[config.mk]
export PLATFORM = asap7
export DESIGN_NAME = pipeline_trace_buffer
export DESIGN_NICKNAME = d
export VERILOG_FILES = /design/src/rtl/cpu_dbg_pkg.sv /design/src/rtl/trace_ram.sv /design/src/rtl/pipeline_trace_buffer.sv
export SDC_FILE = /design/constraint.sdc
export NUM_CORES = 1
export LEC_CHECK = 0
export ABC_AREA = 1
export BUFFER_PORTS_ARGS = -buffer_cell BUFx4_ASAP7_75t_R
export CORE_MARGIN = 1
export CORE_UTILIZATION = 55
export CORNER = BC
export DETAILED_ROUTE_END_ITERATION = 7
export HOLD_SLACK_MARGIN = 6.0
export PLACE_DENSITY = 0.74
export REMOVE_ABC_BUFFERS = 1
export SLEW_MARGIN = 30
export SYNTH_ARGS = -nofsm -noshare
export SYNTH_HDL_FRONTEND = slang
export SYNTH_SLANG_ARGS = --single-unit
[constraint.sdc]
# times in ps, capacitances in fF
create_clock -name Clock -period 590 [get_ports Clock]
set_input_delay 147.5 -clock Clock [delete_from_list [all_inputs] [get_ports Clock]]
set_output_delay 147.5 -clock Clock [all_outputs]
set_load 1 [all_outputs]
[src/rtl/cpu_dbg_pkg.sv]
// Shared types for the pipeline trace buffer: FSM encoding, trace entry layout, readout word count.
// TRACE_STALL_CNT_EN adds a 16-bit stall counter field to every entry (3 readout words instead of 2).
package cpu_dbg_pkg;

  typedef enum logic [1:0] {
    ST_IDLE    = 2'd0,
    ST_ARMED   = 2'd1,
    ST_CAPTURE = 2'd2,
    ST_DONE    = 2'd3
  } trace_state_t;

`ifdef TRACE_STALL_CNT_EN
  localparam int WORDS_PER_ENTRY = 3;

  typedef struct packed {
    logic [31:0] pc;
    logic [31:0] inst;
    logic [15:0] stall_cnt;
  } trace_entry_t;
`else
  localparam int WORDS_PER_ENTRY = 2;

  typedef struct packed {
    logic [31:0] pc;
    logic [31:0] inst;
  } trace_entry_t;
`endif

  // Word selector is wide enough for the 3-word layout in both builds.
  localparam int WSEL_W = 2;
  localparam logic [WSEL_W-1:0] WSEL_LAST = WSEL_W'(WORDS_PER_ENTRY - 1);

endpackage

[src/rtl/trace_ram.sv]
// DEPTH x trace_entry_t register array: synchronous write, asynchronous read.
// Entry width follows TRACE_STALL_CNT_EN through trace_entry_t.
module trace_ram
  import cpu_dbg_pkg::*;
#(
  parameter int DEPTH = 16,
  parameter int PTR_W = $clog2(DEPTH)
) (
  input  logic             clk,
  input  logic             we,
  input  logic [PTR_W-1:0] waddr,
  input  trace_entry_t     wdata,
  input  logic [PTR_W-1:0] raddr,
  output trace_entry_t     rdata
);

  trace_entry_t mem [DEPTH];

  always_ff @(posedge clk) begin
    if (we) mem[waddr] <= wdata;
  end

  assign rdata = mem[raddr];

endmodule

[src/rtl/pipeline_trace_buffer.sv]
// Records non-stalled {PC, if_Inst} pairs from the CPU into a trace RAM, then streams them out.
// TRACE_STALL_CNT_EN: each entry also carries the number of stalled CAPTURE cycles before it.
module pipeline_trace_buffer
  import cpu_dbg_pkg::*;
#(
  parameter  int DEPTH = 16,
  localparam int PTR_W = $clog2(DEPTH)
) (
  input  logic             Clock,
  input  logic             Reset,
  input  logic             arm,
  input  logic             stop,
  input  logic             trig_en,
  input  logic [31:0]      trig_pc,
  input  logic [31:0]      PC,
  input  logic [31:0]      if_Inst,
  input  logic             stall,
  output logic [31:0]      rd_data,
  output logic             rd_valid,
  input  logic             rd_ready,
  output logic [1:0]       state,
  output logic [PTR_W:0]   count
);

  trace_state_t      state_q, state_n;
  logic [PTR_W-1:0]  wptr_q, wptr_n, rptr_q, rptr_n;
  logic [PTR_W:0]    count_q, count_n;
  logic [WSEL_W-1:0] wsel_q, wsel_n;
  logic              we;
  logic              trig_hit;
  trace_entry_t      wentry, rentry;

  // Readout handshake: a word transfers on any edge where rd_valid && rd_ready; rd_valid
  // never depends on rd_ready, and rd_data is held stable until the transfer happens.
  assign rd_valid = (state_q == ST_DONE) && (count_q != '0);
  assign trig_hit = !stall && (PC == trig_pc);
  assign state    = state_q;
  assign count    = count_q;

  always_comb begin
    state_n = state_q;
    wptr_n  = wptr_q;
    rptr_n  = rptr_q;
    count_n = count_q;
    wsel_n  = wsel_q;
    we      = 1'b0;
    if (arm) begin
      state_n = trig_en ? ST_ARMED : ST_CAPTURE;
      wptr_n  = '0;
      rptr_n  = '0;
      count_n = '0;
      wsel_n  = '0;
    end else begin
      case (state_q)
        ST_ARMED: begin
          if (stop) begin
            state_n = ST_DONE;
          end else if (trig_hit) begin
            we      = 1'b1;
            state_n = ST_CAPTURE;
          end
        end
        ST_CAPTURE: begin
          we = !stall;
          if (stop) state_n = ST_DONE;
        end
        ST_DONE: begin
          if (rd_valid && rd_ready) begin
            if (wsel_q == WSEL_LAST) begin
              wsel_n  = '0;
              rptr_n  = rptr_q + PTR_W'(1);
              count_n = count_q - (PTR_W+1)'(1);
            end else begin
              wsel_n = wsel_q + WSEL_W'(1);
            end
          end
        end
        default: ;
      endcase
      // The write that fills the buffer closes the session on the same edge.
      if (we) begin
        wptr_n  = wptr_q + PTR_W'(1);
        count_n = count_q + (PTR_W+1)'(1);
        if (count_q == (PTR_W+1)'(DEPTH - 1)) state_n = ST_DONE;
      end
    end
  end

  always_ff @(posedge Clock) begin
    if (Reset) begin
      state_q <= ST_IDLE;
      wptr_q  <= '0;
      rptr_q  <= '0;
      count_q <= '0;
      wsel_q  <= '0;
    end else begin
      state_q <= state_n;
      wptr_q  <= wptr_n;
      rptr_q  <= rptr_n;
      count_q <= count_n;
      wsel_q  <= wsel_n;
    end
  end

`ifdef TRACE_STALL_CNT_EN
  logic [15:0] stall_cnt;

  // The value written is the count accumulated so far; the counter restarts in the write cycle.
  always_ff @(posedge Clock) begin
    if (Reset || arm) begin
      stall_cnt <= '0;
    end else if (we) begin
      stall_cnt <= '0;
    end else if ((state_q == ST_CAPTURE) && stall && (stall_cnt != 16'hFFFF)) begin
      stall_cnt <= stall_cnt + 16'd1;
    end
  end

  assign wentry = '{pc: PC, inst: if_Inst, stall_cnt: stall_cnt};
`else
  assign wentry = '{pc: PC, inst: if_Inst};
`endif

  trace_ram #(.DEPTH(DEPTH), .PTR_W(PTR_W)) u_ram (
    .clk   (Clock),
    .we    (we),
    .waddr (wptr_q),
    .wdata (wentry),
    .raddr (rptr_q),
    .rdata (rentry)
  );

  always_comb begin
    rd_data = '0;
    if (rd_valid) begin
      case (wsel_q)
        2'd0:    rd_data = rentry.pc;
        2'd1:    rd_data = rentry.inst;
`ifdef TRACE_STALL_CNT_EN
        2'd2:    rd_data = {16'h0, rentry.stall_cnt};
`endif
        default: rd_data = '0;
      endcase
    end
  end

endmodule

Word-level counts from Yosys, hierarchy flattened --
Memories as Yosys holds them, arrays and structs flattened. A register that Yosys moved wholly into a read port is not among the register bits. Index checks and enable logic that the tools add are counted.
Cells by class: $add $sub $neg 5, equal/unequal tests 6, muxes and demuxes 24, reductions and logical operators 13
Operator list (number):
- $pmux 32 s2 | 1
- $eq 32x32->1 | 1
- $mux 32 | 1
- $mux 5 | 4
- $mux 2 | 8
- $add 4x1->4 const B | 2
- $mux 4 | 2
- $mux 1 | 6
- $reduce_and 3->1 | 2
- $reduce_bool 2->1 | 3
- $add 5x1->5 const B | 1
- $eq 5x4->1 const B | 1
- $reduce_bool 5->1 | 1
- $sub 5x1->5 const B | 1
- $eq 2x1->1 const B | 2
- $eq 2x2->1 const B | 2
- $pmux 2 s2 | 1
- $logic_and 1x1->1 | 3
- $add 2x1->2 const B | 1
- $logic_not 2->1 | 1
- $pmux 1 s2 | 1
- $reduce_and 2->1 | 1
- $reduce_or 2->1 | 1
- $logic_not 1->1 | 1
Storage, ports and cells: flip-flop bits (word level) 17, RAM bits 1024, bits of input ports 103, logic and storage cells 54, memories kept 1
Memories:
- u_ram.mem | words 16, bits a word 64, read ports 1, clocked after Yosys merged registers in 1, write ports 1, line trace_ram.sv:17 | trace_entry_t mem [DEPTH];

Depth between registers and ports, before layout --
Gate-level depths: netlist of the first run.
depth after elaboration 9, depth in mapped cells 17, depth with buffers taken out 16

By module --
A second synthesis of the first run with hierarchy kept.
Second synthesis, totals: cell total of the unflattened synthesis 5978, area total of the unflattened synthesis 767.302 sq um
By module, submodules not included:
- trace_ram | times used 1, cells an instance 5658, area an instance 733.841 sq um, seq. area each 298.598 sq um
- pipeline_trace_buffer | times used 1, cells an instance 320, area an instance 33.461 sq um, seq. area each 4.957 sq um

Least setup slack after synthesis of the first run --
Ideal clock, no wire load.
path kind input -> register, from input port PC[5], to register count_q[3] (netlist: count[3]), data arrival time 431.5 ps, required time 574.6 ps, setup slack 143.1 ps, stages 16, buffers on the path 1, path through BUFx2 XNOR2x1 INVx1 NOR2x1 NAND2x1 NOR3x1 NAND3x1 OAI21x1 INVx1 FAx1 INVx1 FAx1 XOR2x2 NAND2x1 AND2x2 NOR2x1
On the way: cells in the longest elaborated chain, start to end 8, elaborated cells on any way between the ends 11, classes of those cells 1 x eq/ne; 5 x mux; 5 x reduce/logical
RTL lines:
- start, declared | line pipeline_trace_buffer.sv:15 | input logic [31:0] PC,
- $eq 32x32->1 * | line pipeline_trace_buffer.sv:36 | assign trig_hit = !stall && (PC == trig_pc);
- $logic_and 1x1->1 * | line pipeline_trace_buffer.sv:36
- $mux 1 * | line pipeline_trace_buffer.sv:58 | end else if (trig_hit) begin
- $mux 1 * | line pipeline_trace_buffer.sv:56 | if (stop) begin
- $pmux 1 s2 * | line pipeline_trace_buffer.sv:54 | case (state_q)
- $mux 1 * | line pipeline_trace_buffer.sv:47 | if (arm) begin
- $reduce_bool 2->1 (no line)
- $reduce_and 3->1 (no line)
- end signal, assigned | line pipeline_trace_buffer.sv:100 | count_q <= count_n;
- end, declared | line pipeline_trace_buffer.sv:27 | logic [PTR_W:0] count_q, count_n;
Mark *: on every way between the ends. The rest lies on a longest branch, timed or not. The select of a mux whose other input is x is not followed. A chain may end at the register's enable or synchronous reset.

==> run_results.csv, run 1 <==
group,metric,value,unit
global_route,m2_usage,36.25,%
clock_network,root_buffer,"BUFx8",
timing,maxSlewViolCount,0,
timing,clock.fmax,1728,MHz
clock_network,holdBufCountCts,0,
finish,num_antenna_cells,0,
timing,fin_ws,11.32,ps
routing,drtPass1Iterations,6,
routing,wire_per_inst,3.239,µm
worst_hold_path,hp-class,"reg -> reg",
finish,syn_to_final_growth,2.149,%
yosys,synthTopCellsByArea,"DFFHQNx1 (39%), AO21x1 (22%), OAI21x1 (15%)",
worst_hold_path,min_path_cells,3,
placement,dp.cells,6087,
timing,rsz0062_at_grt,"no",
setup_path,critPathArrivalTime,431,ps
timing,timing.slew.headroom,18.64,%
placement,dp_slack,72.40,ps
setup_path,crit_top_cell,"AO21x1",
yosys,synth.distinct_cells,30,
clock_network,cts_tree,"done",
timing,setup_tns,0,ps
timing,hold_violations,0,
clock_network,clk_pin_slew,17,ps
routing,drt-total-wl,20.05,mm
routing,vias,56571,
yosys,synthFlopType,"DFFHQNx1",
setup_path,crit_type,"reg -> out",
global_route,grt_usage,14.84,%
setup_path,critPathSlowestCell,"DFFHQNx3",
die,core,0.001415,mm²
yosys,synth_area,783.0,µm²
power,finalPower,5.408,mW
routing,drtIter0Drc,1380,
die,die_h,39.73,µm
setup_path,critPathBufInv,3,
timing,skew,7.534,ps
power,p_per_area,6762,mW/mm²
die,start_util,55.35,%
run,cap_violations,0,
global_route,gr-usage-m3,30.58,%
clock_network,clockBufferDepth,3,
yosys,synth.top_cell.area_share,38.92,%
clock_network,clk_latency,82,ps
die,pin_count,143,
yosys,async_reset_ff_share,0,%
timing,worstMarginPinSlew,260.3,ps
global_route,grtUsagem4,3.801,%
yosys,synth_cells,6141,
routing,drc,0,
timing,fin_crit_sh,98.08,%
clock_network,htreeDepth,2,
setup_path,crit_required,443,ps
global_route,grt_max_degree,107,
finish,drive_above_1_share,10.32,%
finish,fin_nets,5906,
yosys,synth_seq_cells,1045,
global_route,busiest_layer,"M2",
global_route,grt_overflow,0,
timing,setup_viol_count_final,0,
global_route,grt_pass1_vias,49964,
power,p_leak,551.0,nW
setup_path,cp_top_family,"compound AO/OA/AOI/OAI gates",
setup_path,crit_path_max_incr_delay,79,ps
finish,stdcell_count,6189,
yosys,syn_avg_cell_area,0.1275,µm²
setup_path,cp.depth,11,
clock_network,cts_buffers,53,
clock_network,clock_sinks,1045,
setup_path,cp_cell_sequence,"CKINVDCx8 -> BUFx6f -> AO21x1 -> AO21x1 -> AO21x1 -> AOI21x1 -> AO21x1 -> AND2x2 -> AO21x1 -> AND2x2 -> BUFx4",
placement,dp_hpwl,11.58,mm
die,die_x,39.73,µm
status,outcome,"finished clean",
yosys,yosysWarnings,1,
setup_path,reg2regPathDepth,5,
global_route,grt_pass1_wl,29.58,mm
yosys,ys_seq_area_share,38.92,%
setup_path,crit_path_max_fanout,52,
yosys,yosysTopAreaCell,"DFFHQNx1",
routing,antenna_left,0,
routing,vias_per_cell,9.141,
setup_path,endpoint_kind,"output port",
placement,io_buffers,142,
timing,period_needed,578.7,ps
placement,place_congestion,0.5808,
die,rows,139,
setup_path,start_kind,"flip-flop",
power,ir_drop,3.965,mV
die,die_area,0.001578,mm²
==> final timing paths <==
kind / to / slack, ps / startpoint
min reg2reg: u_ram.mem[8][41]$_DFFE_PP_ / 43 / u_ram.mem[8][41]$_DFFE_PP_
min: u_ram.mem[8][41]$_DFFE_PP_ / 43 / u_ram.mem[8][41]$_DFFE_PP_
max reg2reg: u_ram.mem[12][9]$_DFFE_PP_ / 233 / wptr_q[3]$_SDFFE_PP0P_
max: rd_data[8] / 11 / flip-flop
==> metal layers <==
metal	share of wire (%)	routed length (µm)
M7	0	0
M4	15	2986
M3	49	9782
M6	0.050	10
M2	35	6973
M5	1.5	293
==> power by group <==
part	leakage [nW]	internal (mW)	switching, mW
Clock	23.4	1.11	0.976
Combinational	385	0.237	0.284
Sequential	142	2.77	0.0342
==> through the flow <==
stage	util (%)	area [µm²]	hold slack (ps)
5_1_grt	56.54	799.8	43.65
4_1_cts	56.38	797.5	42.96
3_5_place_dp	54.69	773.6	42.61
2_1_floorplan	-	730.2	41.58
6_report	56.54	799.8	42.64
3_3_place_gp	54.66	773.3	42.29
==> cell usage after synthesis (2+ instances only) <==
master,number
NOR3x1,2
OR3x1,7
XOR2x1,4
OA211x2,24
AND3x1,13
BUFx2,584
AND2x2,42
BUFx3,112
AOI21x1,77
XNOR2x2,4
XNOR2x1,18
NOR2x1,41
OA21x2,94
NAND3x1,260
NAND2x2,13
XOR2x2,6
OAI21x1,1028
DFFHQNx1,1045
NOR2x2,2
INVx1,397
NAND2x1,397
AO21x1,1945
AND4x1,2
AO221x1,17
FAx1,2
==> layout make-up <==
class                           count  area (µm²)
Fill cell                        7219       614.8
Multi-Input combinational cell   4000       408.5
Sequential cell                  1045       304.8
Timing Repair Buffer              304       34.55
Clock buffer                       86       23.04
Inverter                          397       17.83
Tap cell                          348       10.15
Clock inverter                      9      0.8456
==> cells in the final DEF (no fill, tap or decap), types with 17 or more instances in the layout <==
master / count
OA211x2: 24
OA21x2: 94
AND2x2: 41
INVx1: 389
OAI21x1: 1028
BUFx16f: 57
AOI21x1: 77
DFFHQNx1: 1041
XNOR2x1: 18
NOR2x1: 37
BUFx6f: 67
NAND3x1: 260
AO21x1: 1945
BUFx3: 87
NAND2x1: 396
AO221x1: 17
BUFx4: 142
==> timing repair <==
action	CTS	global route
setup endpoints to repair	2	20
endpoints found under the hold margin	0	0
setup buffers	0	1
gates resized for setup	1	3
==> state kept, by name, indices dropped and copies added, names as in the netlist, named ones only <==
signal / cells
rptr_q: 4
u_ram.mem: 1024
count: 5
wptr_q: 4
wsel_q: 2
state: 2
==> worst min-delay path: stages (launching register included) <==
cell,delay [ps]
DFFHQNx1,36
INVx1,8
OAI21x1,6
NAND2x1,6
==> cell families after synthesis <==
| group | count (synthesis) | synth area share [%] |
|---|---|---|
| compound gates | 3186 | 40.11 |
| buf+inv | 1096 | 8.953 |
| flops | 1045 | 38.92 |
| simple gates | 780 | 11.27 |
| xor+xnor | 32 | 0.6964 |
| fa+ha+maj | 2 | 0.05214 |
Note: power is estimated with default switching activity, not from simulation.
==> inputs of run 2 (changes only) <==
- CORE_UTILIZATION: 55 -> 30
- PLACE_DENSITY: 0.74 -> 0.47
==> run_results.csv, run 2 (synthesis results as in run 1) <==
group,metric,value,unit
timing,timing.slew.headroom,20.44,%
finish,final_common_cell,"AO21x1",
setup_path,endpoint_kind,"output port",
global_route,grt_usage,9.704,%
timing,worstMarginPinSlew,254.6,ps
timing,fin_crit_sh,105.1,%
finish,largest-register,"u_ram.mem",
placement,placed_area,785.2,µm²
timing,rsz0062_at_grt,"no",
global_route,grt_max_degree,118,
placement,io_buffers,142,
clock_network,root_buffer,"BUFx16f",
status,outcome,"complete, but fails checks",
setup_path,cp_top_family,"compound AO/OA/AOI/OAI gates",
routing,drtIter0Drc,1113,
setup_path,cp_cell_sequence,"BUFx6f -> BUFx16f -> BUFx16f -> AO21x1 -> AO21x1 -> AO21x1 -> AOI21x1 -> AO21x1 -> AND2x2 -> AO21x1 -> AND2x2 -> BUFx4",
setup_path,critPathArrivalTime,473,ps
finish,finalInstanceArea,818.1,µm²
finish,mostFrequentLayoutCells,"AO21x1 (1945), DFFHQNx1 (1041), OAI21x1 (1028), NAND2x1 (396), INVx1 (389)",
clock_network,cts_setup_buffers,0,
timing,setup_tns,-148.3,ps
power,finalPower,5.874,mW
timing,setup_viol_count_final,7,
setup_path,critPathBufInv,4,
setup_path,crit_path_max_fanout,66,
die,rows,188,
die,die_x,53.09,µm
routing,drt-total-wl,23.64,mm
run,cap_violations,0,
global_route,grt_pass1_wl,33.32,mm
routing,wire_per_inst,3.672,µm
placement,dp_slack,60.09,ps
die,die_area,0.002818,mm²
clock_network,clk_latency,81,ps
setup_path,crit_type,"reg -> out",
finish,num_antenna_cells,0,
finish,largest_reg_flops,1024,
status,violations,"negative setup slack",
finish,syn_to_final_growth,4.480,%
setup_path,crit_top_cell,"AO21x1",
setup_path,crit_required,443,ps
placement,dp_hpwl,13.54,mm
routing,drc,0,
power,ir_drop,4.403,mV
clock_network,cts_buffers,58,
routing,drtPass1Iterations,6,
finish,final_util,31.58,%
routing,antenna_left,0,
placement,place_congestion,0.5482,
setup_path,start_kind,"flip-flop",
worst_hold_path,hp-class,"reg -> reg",
timing,maxSlewViolCount,0,
routing,vias_per_cell,8.696,
timing,period_needed,620.2,ps
timing,hold_violations,0,
die,pin_count,143,
finish,drive_above_1_share,10.78,%
clock_network,holdBufCountCts,0,
clock_network,clockBufferDepth,3,
clock_network,htreeDepth,2,
global_route,grt_overflow,0,
power,p_leak,566.1,nW
clock_network,cts_tree,"done",
die,start_util,30.23,%
power,p_per_area,7180,mW/mm²
routing,vias,55978,
die,die_h,53.09,µm
clock_network,clk_pin_slew,17,ps
setup_path,crit_path_max_incr_delay,60,ps
setup_path,critPathSlowestCell,"DFFHQNx3",
die,core,0.002590,mm²
clock_network,clock_sinks,1045,
timing,skew,10.06,ps
finish,fin_nets,5931,
timing,clock.fmax,1612,MHz
global_route,grt_pass1_vias,49559,
timing,fin_ws,-30.22,ps
-- run 2: cell count changes in the layout (fill, tap and decap cells not counted), sizes merged --
cell     previous run  this run
BUF               390       416
CKINVDC             1         2
INV               405       408
-- run 2: per-stage QoR --
stage,hold slack [ps],std cells
6_report,42.81,6437
5_1_grt,43.50,6437
4_1_cts,42.99,6433
3_5_place_dp,42.55,6328
3_3_place_gp,42.30,6326
2_1_floorplan,41.58,5442
-- run 2: path summary, 6_finish.rpt --
| path | start | endpoint | slack (ps) | cells after the start |
|---|---|---|---|---|
| worst max-delay path | flip-flop | rd_data[31] | -30 | 12 |
| worst min-delay path | u_ram.mem[0][25]$_DFFE_PP_ | u_ram.mem[0][25]$_DFFE_PP_ | 43 | 3 |
| worst max register to register | wptr_q[2]$_SDFFE_PP0P_ | u_ram.mem[8][15]$_DFFE_PP_ | 220 | 6 |
| worst min register to register | u_ram.mem[0][25]$_DFFE_PP_ | u_ram.mem[0][25]$_DFFE_PP_ | 43 | 3 |
-- run 2: area by class of cell --
cell class | count | area (µm²)
clock inverters | 13 | 1.706
inverters | 397 | 17.61
fillers | 11854 | 1772
repair buffers | 324 | 38.96
well taps | 566 | 16.50
multi-input cells | 4000 | 408.5
clock buffers | 92 | 29.89
flip-flops and latches | 1045 | 304.8
-- run 2: worst reg2reg max path, stage by stage, from the launching register on --
cell	delay, ps
DFFHQNx1	57
INVx1	26
NOR2x2	43
INVx3	121
BUFx6f	66
OAI21x1	31
NAND2x1	12
-- run 2: power by group --
| group | switching [mW] | internal [mW] | total, mW |
|---|---|---|---|
| Clock | 1.03 | 1.51 | 2.54 |
| Combinational | 0.288 | 0.239 | 0.528 |
| Sequential | 0.0336 | 2.77 | 2.80 |
-- run 2: what timing repair did --
item | CTS | global route
hold endpoints to repair | 0 | 0
endpoints found under the setup margin | 0 | 12
gates resized for setup | 0 | 2
-- run 2: per-layer routing --
layer	track usage, %	up-vias	wire length (µm)
M1	-	20234	-
M2	23.90	32848	9983
M3	19.88	2680	11510
M4	2.071	216	1803
M5	1.128	0	339
M6	0	0	0
M7	0	-	0
==> inputs of run 3 (changes only) <==
--- a/config.mk
+++ b/config.mk
@@ -12,2 +12,3 @@
 export CORNER = BC
+export CTS_BUF_LIST = BUFx8_ASAP7_75t_R BUFx16f_ASAP7_75t_R
 export DETAILED_ROUTE_END_ITERATION = 7
--- a/constraint.sdc
+++ b/constraint.sdc
@@ -4,2 +4,2 @@
 set_output_delay 147.5 -clock Clock [all_outputs]
-set_load 1 [all_outputs]
+set_load 5 [all_outputs]
==> run_results.csv, run 3 (synthesis results as in run 1) <==
group,metric,value,unit
placement,dp_slack,56.96,ps
setup_path,endpoint_kind,"output port",
routing,wire_per_inst,3.703,µm
finish,final_common_cell,"AO21x1",
finish,largest-register,"u_ram.mem",
timing,timing.slew.headroom,17.84,%
run,cap_violations,0,
routing,drtIter0Drc,1108,
power,pwr-share-seq,51.3,%
finish,ff_latch_area,304.8,µm²
routing,antenna_left,0,
clock_network,root_buffer,"BUFx16f",
clock_network,clk_pin_slew,20,ps
timing,worst_hold_slack,36.89,ps
worst_hold_path,min_path_cells,1,
power,p_switching,1.365,mW
clock_network,cts_buffers,58,
global_route,grt_pass1_wl,33.50,mm
clock_network,clockBufferDepth,3,
setup_path,crit_required,443,ps
global_route,grt_max_degree,129,
clock_network,clock_sinks,1045,
die,start_util,30.23,%
finish,multiInputGateArea,408.5,µm²
power,clockPowerShare,39.0,%
routing,drc,0,
die,die_h,53.09,µm
clock_network,clk_latency,77,ps
routing,drt-m2-wl,10.33,mm
clock_network,holdBufCountCts,0,
timing,clock.fmax,1756,MHz
routing,wl_m3,11.52,mm
finish,fin_nets,5927,
placement,dp_hpwl,13.44,mm
placement,dp.cells,6322,
clock_network,cts_tree,"done",
setup_path,crit_type,"reg -> out",
setup_path,crit_path_max_incr_delay,82,ps
setup_path,critPathSlowestCell,"DFFHQNx3",
setup_path,start_kind,"flip-flop",
routing,vias,56834,
setup_path,crit_path_max_fanout,27,
power,p_per_area,6758,mW/mm²
finish,nFillCells,12010,
worst_hold_path,hp-class,"reg -> reg",
die,rows,188,
timing,period_needed,569.5,ps
finish,stdcell_count,6437,
power,p_leak,553.2,nW
timing,maxSlewViolCount,0,
die,pin_count,143,
placement,place_congestion,0.5494,
finish,finalInstanceArea,808.3,µm²
die,core,0.002590,mm²
setup_path,cp_cell_sequence,"INVx2 -> BUFx6f -> OA211x2 -> OA21x2 -> OA21x2 -> BUFx4",
clock_network,htreeDepth,2,
status,outcome,"finished clean",
timing,skew,10.41,ps
finish,num_antenna_cells,0,
finish,largest_reg_flops,1024,
setup_path,critPathArrivalTime,422,ps
routing,vias_per_cell,8.829,
placement,io_buffers,142,
timing,rsz0062_at_grt,"no",
finish,syn_to_final_growth,3.229,%
timing,fin_crit_sh,96.52,%
finish,drive_above_1_share,10.66,%
routing,drtPass1Iterations,4,
global_route,grt_pass1_vias,49321,
die,die_x,53.09,µm
timing,worstMarginPinSlew,262.9,ps
die,die_area,0.002818,mm²
routing,drt-total-wl,23.84,mm
timing,hold_violations,0,
global_route,grt_overflow,0,
finish,mostFrequentLayoutCells,"AO21x1 (1945), DFFHQNx1 (1041), OAI21x1 (1028), INVx1 (396), NAND2x1 (396)",
timing,setup_viol_count_final,0,
global_route,grt_usage,9.756,%
placement,placed_area,781.7,µm²
power,cell_internal_pwr,4.097,mW
power,ir_drop,3.580,mV
setup_path,crit_top_cell,"OA21x2",
power,combPwrFrac,9.7,%
setup_path,reg2regPathDepth,6,
timing,fin_ws,20.55,ps
power,switching_share,24.99,%
routing,wl_m4,1.666,mm
timing,setup_tns,0,ps
## run 3: stage by stage
step | util (%) | power [mW]
finish | 31.20 | 5.463
global route | 31.20 | 5.581
CTS | 31.14 | 5.490
detailed placement | 30.18 | 3.430
global placement | 30.18 | 3.429
floorplan | - | 3.331
## run 3: cell type report
type / instances / area share (%)
multi-input cells: 4000 / 50.55
flip-flops and latches: 1045 / 37.72
repair buffers: 320 / 4.448
clock buffers: 75 / 2.760
inverters: 397 / 2.179
well taps: 566 / 2.042
clock inverters: 34 / 0.3085
## run 3: final timing paths
kind                                        startpoint  slack [ps]                         to
worst max-delay path                         flip-flop          21                rd_data[23]
worst min-delay path            rptr_q[1]$_SDFFE_PP0P_          37                  flip-flop
worst max register to register  wptr_q[2]$_SDFFE_PP0P_         234  u_ram.mem[8][6]$_DFFE_PP_
worst min register to register  rptr_q[1]$_SDFFE_PP0P_          37                  flip-flop
## run 3: what timing repair did
item                                    in CTS  in global routing
setup buffers                                0                  1
pin swaps                                    0                  0
endpoints found under the hold margin        0                  0
gates cloned                                 0                  0
endpoints found under the setup margin       2                  9
gates resized for setup                      1                  1
## run 3: per-layer routing
layer | up-vias | share of wire (%) | GRT usage, %
M7 | - | 0 | 0
M5 | 0 | 1.4 | 1.067
M4 | 209 | 7.0 | 1.607
M6 | 0 | 0 | 0
M1 | 20232 | - | -
M2 | 33570 | 43 | 24.64
M3 | 2823 | 48 | 19.90
## run 3: worst max-delay path: cells and delay by family, from the launching register on
family,cells,cell delay [ps]
compound gates,3,95
buf+inv,3,115
flops,1,82
## run 3: power by group through the flow
| stage | logic (mW) | clock network [mW] | registers [mW] |
|---|---|---|---|
| 2_1_floorplan | 0.438 | 0 | 2.89 |
| 3_3_place_gp | 0.531 | 0 | 2.90 |
| 3_5_place_dp | 0.532 | 0 | 2.90 |
| 4_1_cts | 0.534 | 2.15 | 2.81 |
| 5_1_grt | 0.556 | 2.22 | 2.80 |
| 6_report | 0.531 | 2.13 | 2.80 |
